--- config.mk ---
export PLATFORM = ihp-sg13g2
export DESIGN_NAME = otp_pgm_verify_ctrl
export DESIGN_NICKNAME = d
export VERILOG_FILES = /design/src/rtl/otp_pgm_verify_ctrl_pkg.sv /design/src/rtl/otp_pgm_verify_ctrl_timer.sv /design/src/rtl/otp_pgm_verify_ctrl.sv
export SDC_FILE = /design/constraint.sdc
export NUM_CORES = 1
export LEC_CHECK = 0
export ABC_AREA = 1
export ABC_CLOCK_PERIOD_IN_PS = 1100
export BUFFER_PORTS_ARGS = -buffer_cell sg13g2_buf_2
export CAP_MARGIN = 40
export CORE_UTILIZATION = 49
export CTS_BUF_LIST = sg13g2_buf_4
export CTS_CLUSTER_DIAMETER = 120
export CTS_CLUSTER_SIZE = 6
export DETAILED_ROUTE_END_ITERATION = 6
export PLACE_DENSITY = 0.79
export SLEW_MARGIN = 30
export SYNTH_ARGS = -nofsm -noshare
export SYNTH_HDL_FRONTEND = slang
export SYNTH_HIERARCHICAL = 1
export SYNTH_SLANG_ARGS = --single-unit
--- constraint.sdc ---
create_clock -name clk -period 1.1 [get_ports clk]
set_input_delay 0.11 -clock clk [delete_from_list [all_inputs] [get_ports clk]]
set_output_delay 0.11 -clock clk [all_outputs]
set_load 0.01 [all_outputs]
--- src/rtl/otp_pgm_verify_ctrl_pkg.sv ---
// ---------------------------------------------------------------------------
// otp_pkg
// Shared definitions for the OTP program/verify controller: command opcodes,
// response status codes, FSM state encodings and a small constant helper.
// ---------------------------------------------------------------------------
package otp_pkg;

  // Command opcodes as presented on cmd_op.
  typedef enum logic [1:0] {
    OP_NOP     = 2'b00,
    OP_READ    = 2'b01,
    OP_PROGRAM = 2'b10,
    OP_BLANK   = 2'b11
  } op_e;

  // Response status codes as returned on rsp_status.
  typedef enum logic [1:0] {
    STS_OK        = 2'b00,
    STS_VFY_FAIL  = 2'b01,
    STS_NOT_BLANK = 2'b10,
    STS_BAD_COL   = 2'b11
  } status_e;

  // Controller states. Kept as plain constants so the encoding stays
  // stable for older blocks that decode the state directly.
  typedef logic [2:0] state_t;

  localparam state_t S_IDLE        = 3'd0;
  localparam state_t S_RD_SETTLE   = 3'd1;
  localparam state_t S_PGM_SETUP   = 3'd2;
  localparam state_t S_PGM_PULSE   = 3'd3;
  localparam state_t S_PGM_RECOVER = 3'd4;
  localparam state_t S_VFY_SETTLE  = 3'd5;
  localparam state_t S_DONE        = 3'd6;

  // Larger of two integers, used to size the shared phase timer.
  function automatic int max2(input int a, input int b);
    return (a > b) ? a : b;
  endfunction

endpackage

--- src/rtl/otp_pgm_verify_ctrl_timer.sv ---
// ---------------------------------------------------------------------------
// otp_timer
// Loadable down-counter used to time the sense-settle and program-pulse
// phases of the OTP controller. A single instance is shared by all phases.
//
// Ports:
//   clk       in   clock
//   reset     in   synchronous active-high reset
//   start     in   load load_val on this edge
//   load_val  in   phase length in cycles (>= 1)
//   done      out  high during the last cycle of the loaded phase
// ---------------------------------------------------------------------------
module otp_timer
  import otp_pkg::*;
#(
  parameter int W = 4
) (
  input  logic         clk,
  input  logic         reset,
  input  logic         start,
  input  logic [W-1:0] load_val,
  output logic         done
);

  logic [W-1:0] cnt_q;
  logic [W-1:0] cnt_d;

  // The count equals the number of cycles left in the phase, so the phase's
  // first cycle sees load_val and its last cycle sees 1. It rests at 0.
  always_comb begin
    cnt_d = cnt_q;
    if (start) begin
      cnt_d = load_val;
    end else if (cnt_q != '0) begin
      cnt_d = cnt_q - W'(1);
    end
  end

  always_ff @(posedge clk) begin
    if (reset) begin
      cnt_q <= '0;
    end else begin
      cnt_q <= cnt_d;
    end
  end

  assign done = (cnt_q == W'(1));

endmodule

--- src/rtl/otp_pgm_verify_ctrl.sv ---
// ---------------------------------------------------------------------------
// otp_pgm_verify_ctrl
// OTP array controller. Accepts read, program and blank-check commands on a
// valid/ready interface, sequences the macro's wordline, bitline and program
// strobes, and runs a program / verify / retry loop that only pulses bits
// still needing a 0->1 transition. Returns data and status per command.
//
// Ports:
//   clk, reset    clock, synchronous active-high reset
//   cmd_valid     command request
//   cmd_ready     out: high only while idle
//   cmd_op        00 nop, 01 read, 10 program, 11 blank-check
//   cmd_col       target column
//   cmd_data      bits to program (1 = blow)
//   sense_data    sense-amp outputs from the macro
//   pl            program lines; pl[2c] precharge, pl[2c+1] HV strobe
//   bl            read bitline select
//   wln / wlp     read / program wordlines
//   prg           HV pump enable
//   read_active   sense window active
//   rsp_valid     one-cycle response pulse
//   rsp_data      column contents after the operation
//   rsp_status    00 ok, 01 verify fail, 10 not blank, 11 bad column
//   busy          high whenever not idle
// ---------------------------------------------------------------------------
module otp_pgm_verify_ctrl
  import otp_pkg::*;
#(
  parameter  int ROWS            = 8,
  parameter  int COLS            = 16,
  parameter  int PGM_PULSE_CYC   = 10,
  parameter  int READ_SETTLE_CYC = 4,
  parameter  int MAX_RETRY       = 3,
  localparam int ADDR_W          = (COLS > 1) ? $clog2(COLS) : 1
) (
  input  logic              clk,
  input  logic              reset,
  input  logic              cmd_valid,
  output logic              cmd_ready,
  input  logic [1:0]        cmd_op,
  input  logic [ADDR_W-1:0] cmd_col,
  input  logic [ROWS-1:0]   cmd_data,
  input  logic [ROWS-1:0]   sense_data,
  output logic [2*COLS-1:0] pl,
  output logic [COLS-1:0]   bl,
  output logic [ROWS-1:0]   wln,
  output logic [ROWS-1:0]   wlp,
  output logic              prg,
  output logic              read_active,
  output logic              rsp_valid,
  output logic [ROWS-1:0]   rsp_data,
  output logic [1:0]        rsp_status,
  output logic              busy
);

  localparam int TMR_MAX = max2(PGM_PULSE_CYC, READ_SETTLE_CYC);
  localparam int TMR_W   = $clog2(TMR_MAX + 1);
  localparam int RTY_W   = (MAX_RETRY > 0) ? $clog2(MAX_RETRY + 1) : 1;

  localparam logic [ADDR_W:0]  COLS_LIM  = (ADDR_W + 1)'(COLS);
  localparam logic [TMR_W-1:0] SETTLE_LD = TMR_W'(READ_SETTLE_CYC);
  localparam logic [TMR_W-1:0] PULSE_LD  = TMR_W'(PGM_PULSE_CYC);
  localparam logic [RTY_W-1:0] RTY_LIM   = RTY_W'(MAX_RETRY);

  // Control state
  state_t            state_q, state_d;
  op_e               op_q, op_d;
  logic [ADDR_W-1:0] col_q, col_d;
  logic [ROWS-1:0]   mask_q, mask_d;
  logic [RTY_W-1:0]  retry_q, retry_d;

  // Registered outputs
  logic              cmd_ready_q, cmd_ready_d;
  logic [2*COLS-1:0] pl_q, pl_d;
  logic [COLS-1:0]   bl_q, bl_d;
  logic [ROWS-1:0]   wln_q, wln_d;
  logic [ROWS-1:0]   wlp_q, wlp_d;
  logic              prg_q, prg_d;
  logic              read_active_q, read_active_d;
  logic              rsp_valid_q, rsp_valid_d;
  logic [ROWS-1:0]   rsp_data_q, rsp_data_d;
  logic [1:0]        rsp_status_q, rsp_status_d;
  logic              busy_q, busy_d;

  // Timer interface and helpers
  logic              tmr_start;
  logic [TMR_W-1:0]  tmr_load;
  logic              tmr_done;
  logic              accept;
  logic              col_bad;
  logic [ROWS-1:0]   remaining;

  assign accept  = cmd_valid && cmd_ready_q;
  assign col_bad = ({1'b0, cmd_col} >= COLS_LIM);

  // Bits of the current mask that the macro still reads as 0. At the end of
  // the pre-read the mask holds cmd_data, so this yields cmd_data & ~sample;
  // at the end of a verify it yields the bits the last pulse failed to blow.
  assign remaining = mask_q & ~sense_data;

  otp_timer #(
    .W (TMR_W)
  ) u_timer (
    .clk      (clk),
    .reset    (reset),
    .start    (tmr_start),
    .load_val (tmr_load),
    .done     (tmr_done)
  );

  // Next-state logic. Timed phases load the shared timer on the edge that
  // enters them and leave on the cycle the timer reports done; sense_data
  // is captured on that same final settle cycle.
  always_comb begin
    state_d      = state_q;
    op_d         = op_q;
    col_d        = col_q;
    mask_d       = mask_q;
    retry_d      = retry_q;
    rsp_data_d   = rsp_data_q;
    rsp_status_d = rsp_status_q;
    tmr_start    = 1'b0;
    tmr_load     = SETTLE_LD;

    case (state_q)
      S_IDLE: begin
        if (accept && (op_e'(cmd_op) != OP_NOP)) begin
          op_d    = op_e'(cmd_op);
          retry_d = '0;
          if (col_bad) begin
            col_d        = '0;
            state_d      = S_DONE;
            rsp_status_d = STS_BAD_COL;
            rsp_data_d   = '0;
          end else begin
            col_d     = cmd_col;
            mask_d    = cmd_data;
            state_d   = S_RD_SETTLE;
            tmr_start = 1'b1;
          end
        end
      end

      S_RD_SETTLE: begin
        if (tmr_done) begin
          rsp_data_d   = sense_data;
          rsp_status_d = STS_OK;
          state_d      = S_DONE;
          case (op_q)
            OP_BLANK: begin
              if (sense_data != '0) begin
                rsp_status_d = STS_NOT_BLANK;
              end
            end
            OP_PROGRAM: begin
              // Already-blown bits are dropped; nothing left means the
              // reprogram is a no-op and completes without a pulse.
              if (remaining != '0) begin
                mask_d  = remaining;
                state_d = S_PGM_SETUP;
              end
            end
            default: ;
          endcase
        end
      end

      S_PGM_SETUP: begin
        state_d   = S_PGM_PULSE;
        tmr_start = 1'b1;
        tmr_load  = PULSE_LD;
      end

      S_PGM_PULSE: begin
        if (tmr_done) begin
          state_d = S_PGM_RECOVER;
        end
      end

      S_PGM_RECOVER: begin
        state_d   = S_VFY_SETTLE;
        tmr_start = 1'b1;
      end

      S_VFY_SETTLE: begin
        if (tmr_done) begin
          rsp_data_d = sense_data;
          if (remaining == '0) begin
            rsp_status_d = STS_OK;
            state_d      = S_DONE;
          end else if (retry_q < RTY_LIM) begin
            retry_d = retry_q + RTY_W'(1);
            mask_d  = remaining;
            state_d = S_PGM_SETUP;
          end else begin
            rsp_status_d = STS_VFY_FAIL;
            state_d      = S_DONE;
          end
        end
      end

      S_DONE: begin
        state_d = S_IDLE;
      end

      default: begin
        state_d = S_IDLE;
      end
    endcase
  end

  // Output decode from the next state, so every strobe is a flop that
  // changes on the same edge as the state it belongs to.
  always_comb begin
    cmd_ready_d   = (state_d == S_IDLE);
    busy_d        = (state_d != S_IDLE);
    rsp_valid_d   = (state_d == S_DONE);
    pl_d          = '0;
    bl_d          = '0;
    wln_d         = '0;
    wlp_d         = '0;
    prg_d         = 1'b0;
    read_active_d = 1'b0;

    case (state_d)
      S_RD_SETTLE, S_VFY_SETTLE: begin
        bl_d[col_d]   = 1'b1;
        wln_d         = '1;
        read_active_d = 1'b1;
      end
      S_PGM_SETUP: begin
        pl_d[{col_d, 1'b0}] = 1'b1;
        prg_d               = 1'b1;
      end
      S_PGM_PULSE: begin
        pl_d[{col_d, 1'b0}] = 1'b1;
        pl_d[{col_d, 1'b1}] = 1'b1;
        wlp_d               = mask_d;
        prg_d               = 1'b1;
      end
      default: ;
    endcase
  end

  // State and output registers. Reset aborts any command in flight and
  // returns every strobe to 0 without issuing a response.
  always_ff @(posedge clk) begin
    if (reset) begin
      state_q       <= S_IDLE;
      op_q          <= OP_NOP;
      col_q         <= '0;
      mask_q        <= '0;
      retry_q       <= '0;
      cmd_ready_q   <= 1'b1;
      pl_q          <= '0;
      bl_q          <= '0;
      wln_q         <= '0;
      wlp_q         <= '0;
      prg_q         <= 1'b0;
      read_active_q <= 1'b0;
      rsp_valid_q   <= 1'b0;
      rsp_data_q    <= '0;
      rsp_status_q  <= '0;
      busy_q        <= 1'b0;
    end else begin
      state_q       <= state_d;
      op_q          <= op_d;
      col_q         <= col_d;
      mask_q        <= mask_d;
      retry_q       <= retry_d;
      cmd_ready_q   <= cmd_ready_d;
      pl_q          <= pl_d;
      bl_q          <= bl_d;
      wln_q         <= wln_d;
      wlp_q         <= wlp_d;
      prg_q         <= prg_d;
      read_active_q <= read_active_d;
      rsp_valid_q   <= rsp_valid_d;
      rsp_data_q    <= rsp_data_d;
      rsp_status_q  <= rsp_status_d;
      busy_q        <= busy_d;
    end
  end

  assign cmd_ready   = cmd_ready_q;
  assign pl          = pl_q;
  assign bl          = bl_q;
  assign wln         = wln_q;
  assign wlp         = wlp_q;
  assign prg         = prg_q;
  assign read_active = read_active_q;
  assign rsp_valid   = rsp_valid_q;
  assign rsp_data    = rsp_data_q;
  assign rsp_status  = rsp_status_q;
  assign busy        = busy_q;

endmodule

==> Word-level counts from Yosys, hierarchy flattened <==
Cells that the tools add are included.
{ "classes": {"add_sub_neg": 2, "n_lt_le_gt_ge": 7, "eq_ne": 19, "muxes": 46, "n_bitwise": 5, "reduce_logical": 26} }
{ "ops": {"columns": ["op", "count"], "rows": [
  ["8-bit 2-to-1 mux", 8],
  ["32-bit one-hot mux with 2 select lines", 1],
  ["31-bit by 32-bit OR with 32-bit output", 1],
  ["3-bit 2-to-1 mux", 8],
  ["8-bit one-hot mux with 3 select lines", 1],
  ["2-bit 2-to-1 mux", 10],
  ["4-bit 2-to-1 mux", 5],
  ["3-bit one-hot mux with 6 select lines", 1],
  ["8-bit nonzero test", 2],
  ["1-bit demux with 4-bit select", 3],
  ["3-bit by 2-bit == test with 1-bit output (second input constant)", 4],
  ["3-bit == test (second input constant)", 4],
  ["5-bit by 6-bit less-than comparator with 1-bit output (second input constant)", 2],
  ["2-bit OR reduction", 6],
  ["5-bit by 1-bit greater-or-equal comparator with 1-bit output (second input constant)", 2],
  ["2-bit != test (second input constant)", 5],
  ["8-bit bitwise AND", 1],
  ["8-bit zero test", 1],
  ["8-bit inverter", 1],
  ["2-bit one-hot mux with 2 select lines", 2],
  ["2-bit nonzero test", 4],
  ["3-bit by 1-bit == test with 1-bit output (second input constant)", 2],
  ["3-bit zero test", 2],
  ["1-bit 2-to-1 mux", 6],
  ["other kinds (16)", 23]
]} }
{ "word_totals": {"reg_bits": 102, "out_inout_bits": 79, "word_cells": 122} }

==> Longest topological paths before layout <==
{ "depth": {"depth_word": 11, "depth_mapped": 12} }

==> By module <==
The synthesis kept the hierarchy.
{ "by_module_without_submodules": {"columns": ["module", "instances", "cells_per_inst", "area_per_inst_um2", "seq_area_each_um2"], "rows": [
  ["otp_pgm_verify_ctrl", 1, 362, 6595.0, 4409.0],
  ["otp_timer", 1, 33, 431.8, 196.0]
]} }

==> Worst setup path before layout <==
Ideal clock, no wire load.
{ "synth_timing": {"path_type": "reg-to-reg", "from": "register u_timer.cnt_q[2]", "to": "register pl_q[10] (netlist: pl[10])", "setup_ns": 0.120, "arrival_ns": 1.108, "required_ns": 0.980, "path_slack_ns": -0.128, "stages_incl_launch_ff": 13, "path_buffers": 1, "synth_period_minus_slack_ns": 1.228, "cell_sequence": "dfrbpq_1 inv_1 nand2_1 nor3_1 inv_1 a21oi_1 nand2_1 nand2_1 nand3_1 inv_1 nand2_2 buf_4 nor2_1"} }
{ "synth_between": {"elab_chain_cells": 5} }
{ "synth_lines": {"columns": ["item", "line", "rtl"], "rows": [
  ["start: declaration", "otp_pgm_verify_ctrl_timer.sv:25", "logic [W-1:0] cnt_q;"],
  ["start signal: assignment", "otp_pgm_verify_ctrl_timer.sv:43", "cnt_q <= cnt_d;"],
  ["4-bit by 1-bit == test with 1-bit output (*)", "otp_pgm_verify_ctrl_timer.sv:47", "assign done = (cnt_q == W'(1));"],
  ["net tmr_done", "otp_pgm_verify_ctrl.sv:88", "logic tmr_done;"],
  ["3-bit 2-to-1 mux, on equally long branches", "otp_pgm_verify_ctrl.sv:186, otp_pgm_verify_ctrl.sv:145, otp_pgm_verify_ctrl.sv:175", null],
  ["3-bit one-hot mux with 6 select lines (*)", "otp_pgm_verify_ctrl.sv:125", "case (state_q)"],
  ["3-bit by 2-bit == test with 1-bit output", "otp_pgm_verify_ctrl.sv:225", "case (state_d)"],
  ["32-bit one-hot mux with 2 select lines (*)", "otp_pgm_verify_ctrl.sv:225", null],
  ["end signal: assignment", "otp_pgm_verify_ctrl.sv:272", "pl_q <= pl_d;"],
  ["end: declaration", "otp_pgm_verify_ctrl.sv:74", "logic [2*COLS-1:0] pl_q, pl_d;"]
]} }
The timed path passes the listed nets; every way through them passes the cells marked *.
A chain may end at the register's enable or synchronous reset.

==> Final worst setup path <==
{ "layout_timing": {"from": "register state_q[0]", "to": "register pl_q[21] (netlist: pl[21])"} }
{ "layout_between": {"elab_chain_cells": 8} }
{ "layout_lines": {"columns": ["item", "line", "rtl"], "rows": [
  ["start: declaration", "otp_pgm_verify_ctrl.sv:66", "state_t state_q, state_d;"],
  ["start signal: assignment", "otp_pgm_verify_ctrl.sv:266", "state_q <= state_d;"],
  ["3-bit zero test", "otp_pgm_verify_ctrl.sv:125", null],
  ["4-bit 2-to-1 mux", "otp_pgm_verify_ctrl.sv:125", null],
  ["5-bit by 6-bit less-than comparator with 1-bit output (implied by the code) / 5-bit by 1-bit greater-or-equal comparator with 1-bit output (equally long branches)", "otp_pgm_verify_ctrl.sv:237", "pl_d[{col_d, 1'b1}] = 1'b1;"],
  ["1-bit logical AND (implied by the code)", "otp_pgm_verify_ctrl.sv:237", null],
  ["1-bit 2-to-1 mux (implied by the code)", "otp_pgm_verify_ctrl.sv:237", null],
  ["1-bit demux with 4-bit select", "otp_pgm_verify_ctrl.sv:237", null],
  ["31-bit by 32-bit OR with 32-bit output (no line)", null, null],
  ["32-bit one-hot mux with 2 select lines (*)", "otp_pgm_verify_ctrl.sv:225", null]
]} }
Every way passes the cells marked *; elsewhere a longest branch is shown, timed or not.

==> impl_metrics.sql <==
INSERT INTO impl_metrics (metric_group, metric, value, unit) VALUES
('outcome', 'outcome', 'finished with violations', ''),
('outcome', 'violations', 'fanout limit, setup timing', ''),
('route', 'drt_iter0_drc', '283', ''),
('placed_design', 'portBuffers', '103', ''),
('critical_path', 'endpoint_kind', 'flop', ''),
('route', 'drc', '0', ''),
('yosys', 'synth.cell_area', '7030', 'sq um'),
('global_route', 'initial_antenna_violation_count', '0', ''),
('layout', 'layout_nets', '737', ''),
('die', 'die_h', '155', 'um'),
('route', 'number_of_vias_per_cell', '5.04', ''),
('sta', 'max_fanout_violation_count', '1', ''),
('layout', 'fillCellCount', '566', ''),
('cts', 'tritoncts', 'done', ''),
('critical_path', 'cell_chain_critical_path', 'nor3_2, nand2_2, buf_2, nand2b_1, o21ai_1, buf_1, inv_2, nand2_2, or2_1, nor2_1', ''),
('yosys', 'ys_seq_area_frac', '0.655', ''),
('global_route', 'grt_usage', '0.0849', ''),
('placed_design', 'pre_cts_ws', '-0.169', 'ns'),
('placed_design', 'detailed_place.area', '9210', 'sq um'),
('cts', 'number_of_sinks_on_the_clock_net', '94', ''),
('sta', 'tns', '-14.70', 'ns'),
('critical_path', 'critical_path.max_stage_delay', '0.20', 'ns'),
('route', 'detail_route.wl_per_cell', '22.6', 'um'),
('die', 'well_tap_cells', '0', ''),
('run', 'max_cap_violations', '0', ''),
('yosys', 'synth_top_flop_cell', 'sg13g2_dfrbpq_1', ''),
('sta', 'max_clock_freq', '726', 'MHz'),
('critical_path', 'worstReg2RegEnd', 'pl[21]', ''),
('yosys', 'synth.ff_latch_count', '94', ''),
('cts', 'clock-root-buffer', 'sg13g2_buf_4', ''),
('yosys', 'syn-mean-instance-area', '17.8', 'sq um'),
('critical_path', 'critical_path.slowest_cell', 'sg13g2_dfrbpq_2', ''),
('route', 'firstDrtPassIters', '4', ''),
('sta', 'setup_viol', '83', ''),
('sta', 'rsz0062_at_grt', 'yes', ''),
('critical_path', 'cp_data_arrival_time', '1.54', 'ns'),
('route', 'detailroute.via_count', '3654', ''),
('sta', 'hold_viol_final', '0', ''),
('yosys', 'yosysUniqueCellTypes', '26', ''),
('die', 'design.die.area', '23900', 'sq um'),
('yosys', 'synth_area_leaders', 'sg13g2_dfrbpq_1 66%, sg13g2_nor2_1 6.5%, sg13g2_nand2_1 5.3%, sg13g2_a21oi_1 5.0%, sg13g2_inv_1 3.3%', ''),
('sta', 'final_max_slew_viol_count', '0', ''),
('layout', 'final_util', '0.750', ''),
('worst_hold_path', 'worstHoldStart', 'reset', ''),
('cts', 'worst_setup_hold_path_clk_slew', '0.05', 'ns'),
('worst_hold_path', 'holdCritPathClass', 'in -> reg', ''),
('sta', 'worst_hold_slack', '0.0494', 'ns'),
('yosys', 'post-synth-top-area-cell', 'sg13g2_dfrbpq_1', ''),
('cts', 'cts.htree.levels', '4', ''),
('sta', 'postLayoutSetupSlackWorst', '-0.278', 'ns'),
('cts', 'clockBufferDepth', '2', ''),
('die', 'fp.dieW', '155', 'um'),
('yosys', 'synth_top_area_frac', '0.655', ''),
('critical_path', 'worstPathBufferInverterCount', '3', ''),
('power_and_ir_drop', 'power.total', '9.80', 'mW'),
('layout', 'diodes', '0', ''),
('layout', 'post_route_cells_drive_above_1_share', '0.385', ''),
('yosys', 'yosys_warnings', '4', ''),
('sta', 'worst_slew_pin_slew', '0.262', 'ns'),
('sta', 'fin_worst_skew', '0.00912', 'ns'),
('layout', 'final-instance-count-excl-fill', '725', ''),
('die', 'placeableCoreArea', '13900', 'sq um'),
('global_route', 'overflow', '0', ''),
('route', 'wirelength', '16400', 'um'),
('critical_path', 'crit_fanout', '6', ''),
('placed_design', 'dp.final_hpwl', '11300', 'um'),
('sta', 'final_critical_path_required_period', '1.38', 'ns'),
('placed_design', 'gp_routability_congestion', '0.529', ''),
('critical_path', 'crit_required', '1.27', 'ns'),
('layout', 'stdcell_area', '10500', 'sq um'),
('power_and_ir_drop', 'p_per_area', '936', 'nW/um^2');
==> registers in the layout, summed over array words and instances (netlist names), 2 cells and up <==
signal	cells
op_q	2
col_q	4
wlp	8
state_q	3
mask_q	8
rsp_status	2
u_timer/cnt_q	4
rsp_data	8
retry_q	2
pl	32
bl	16
==> Yosys cell counts, types with 3 or more instances <==
library cell	count
sg13g2_nand2b_1	4
sg13g2_buf_1	16
sg13g2_a21oi_1	39
sg13g2_nand2_2	8
sg13g2_dfrbpq_1	94
sg13g2_or2_2	3
sg13g2_or2_1	9
sg13g2_nor2_1	63
sg13g2_o21ai_1	16
sg13g2_nor2b_1	6
sg13g2_nand3_1	5
sg13g2_nand2_1	51
sg13g2_inv_1	43
sg13g2_nor3_1	13
sg13g2_a22oi_1	10
==> cells by family (layout without fill, tap and decap cells) <==
| logic type | Yosys count | after routing | synth area share |
|---|---|---|---|
| compound gates | 67 | 67 | 0.0906 |
| flops | 94 | 94 | 0.655 |
| buf+inv | 63 | 301 | 0.0578 |
| simple gates | 167 | 167 | 0.191 |
| other cells | 3 | 95 | 0.00310 |
| xor+xnor | 1 | 1 | 0.00207 |
==> what timing repair did <==
item                                    4_1_cts  5_1_grt
cloned                                        0        0
hold buffers                                  0        0
resized for setup                            38      103
endpoints found under the setup margin       84       91
setup buffers                                12       31
pin swaps                                    26       27
==> final cells by class <==
cell class                      instances  area [sq um]  share of cell area
Clock buffer                           17           247              0.0236
Inverter                               43           259              0.0248
Tie cell                               95           689              0.0659
Multi-Input combinational cell        235          2390               0.229
Sequential cell                        94          4620               0.441
Timing Repair Buffer                  226          2170               0.208
Clock inverter                         15          81.6             0.00780
==> cells in the final DEF, fill, tap and decap left out, types with 12 or more instances in the layout <==
cell and n:
sg13g2_buf_2 119, sg13g2_tiehi 94, sg13g2_buf_1 88, sg13g2_dfrbpq_1 86, sg13g2_inv_1 48, sg13g2_nand2_2 37
sg13g2_nor2_1 34, sg13g2_nor2_2 30, sg13g2_nand2_1 22, sg13g2_a21oi_1 21, sg13g2_buf_4 21, sg13g2_a21oi_2 20
sg13g2_o21ai_1 16, sg13g2_buf_8 13, sg13g2_nor3_2 12
==> power by group <==
| part | switching, mW | total, mW | internal [mW] |
|---|---|---|---|
| sequential | 0.128 | 5.24 | 5.11 |
| combinational | 1.75 | 3.18 | 1.43 |
| clock | 0.776 | 1.38 | 0.606 |
| total | 2.65 | 9.80 | 7.14 |
==> layer usage <==
layer   up-vias  part of all wire  wire [um]  track usage
Metal2     1640              0.55       9080        0.227
Metal1     1877                 -          -            -
Metal5        -            0.0015         24            0
Metal3      131              0.39       6390        0.123
Metal4        6             0.055        897      0.00153
==> worst max-delay path by stage <==
stage / from / end / slack, ns / cells past startpoint
2_1_floorplan: u_timer/cnt_q[2] / pl[6] / -0.03 / 12
3_3_place_gp: cmd_ready / pl[15] / -0.13 / 10
3_5_place_dp: cmd_ready / bl[2] / -0.17 / 8
4_1_cts: cmd_ready / bl[8] / -0.15 / 9
5_1_grt: state_q[0] / pl[21] / -0.38 / 10
6_report: state_q[0] / pl[21] / -0.28 / 10
No activity file was read; power rests on OpenSTA's default activity.
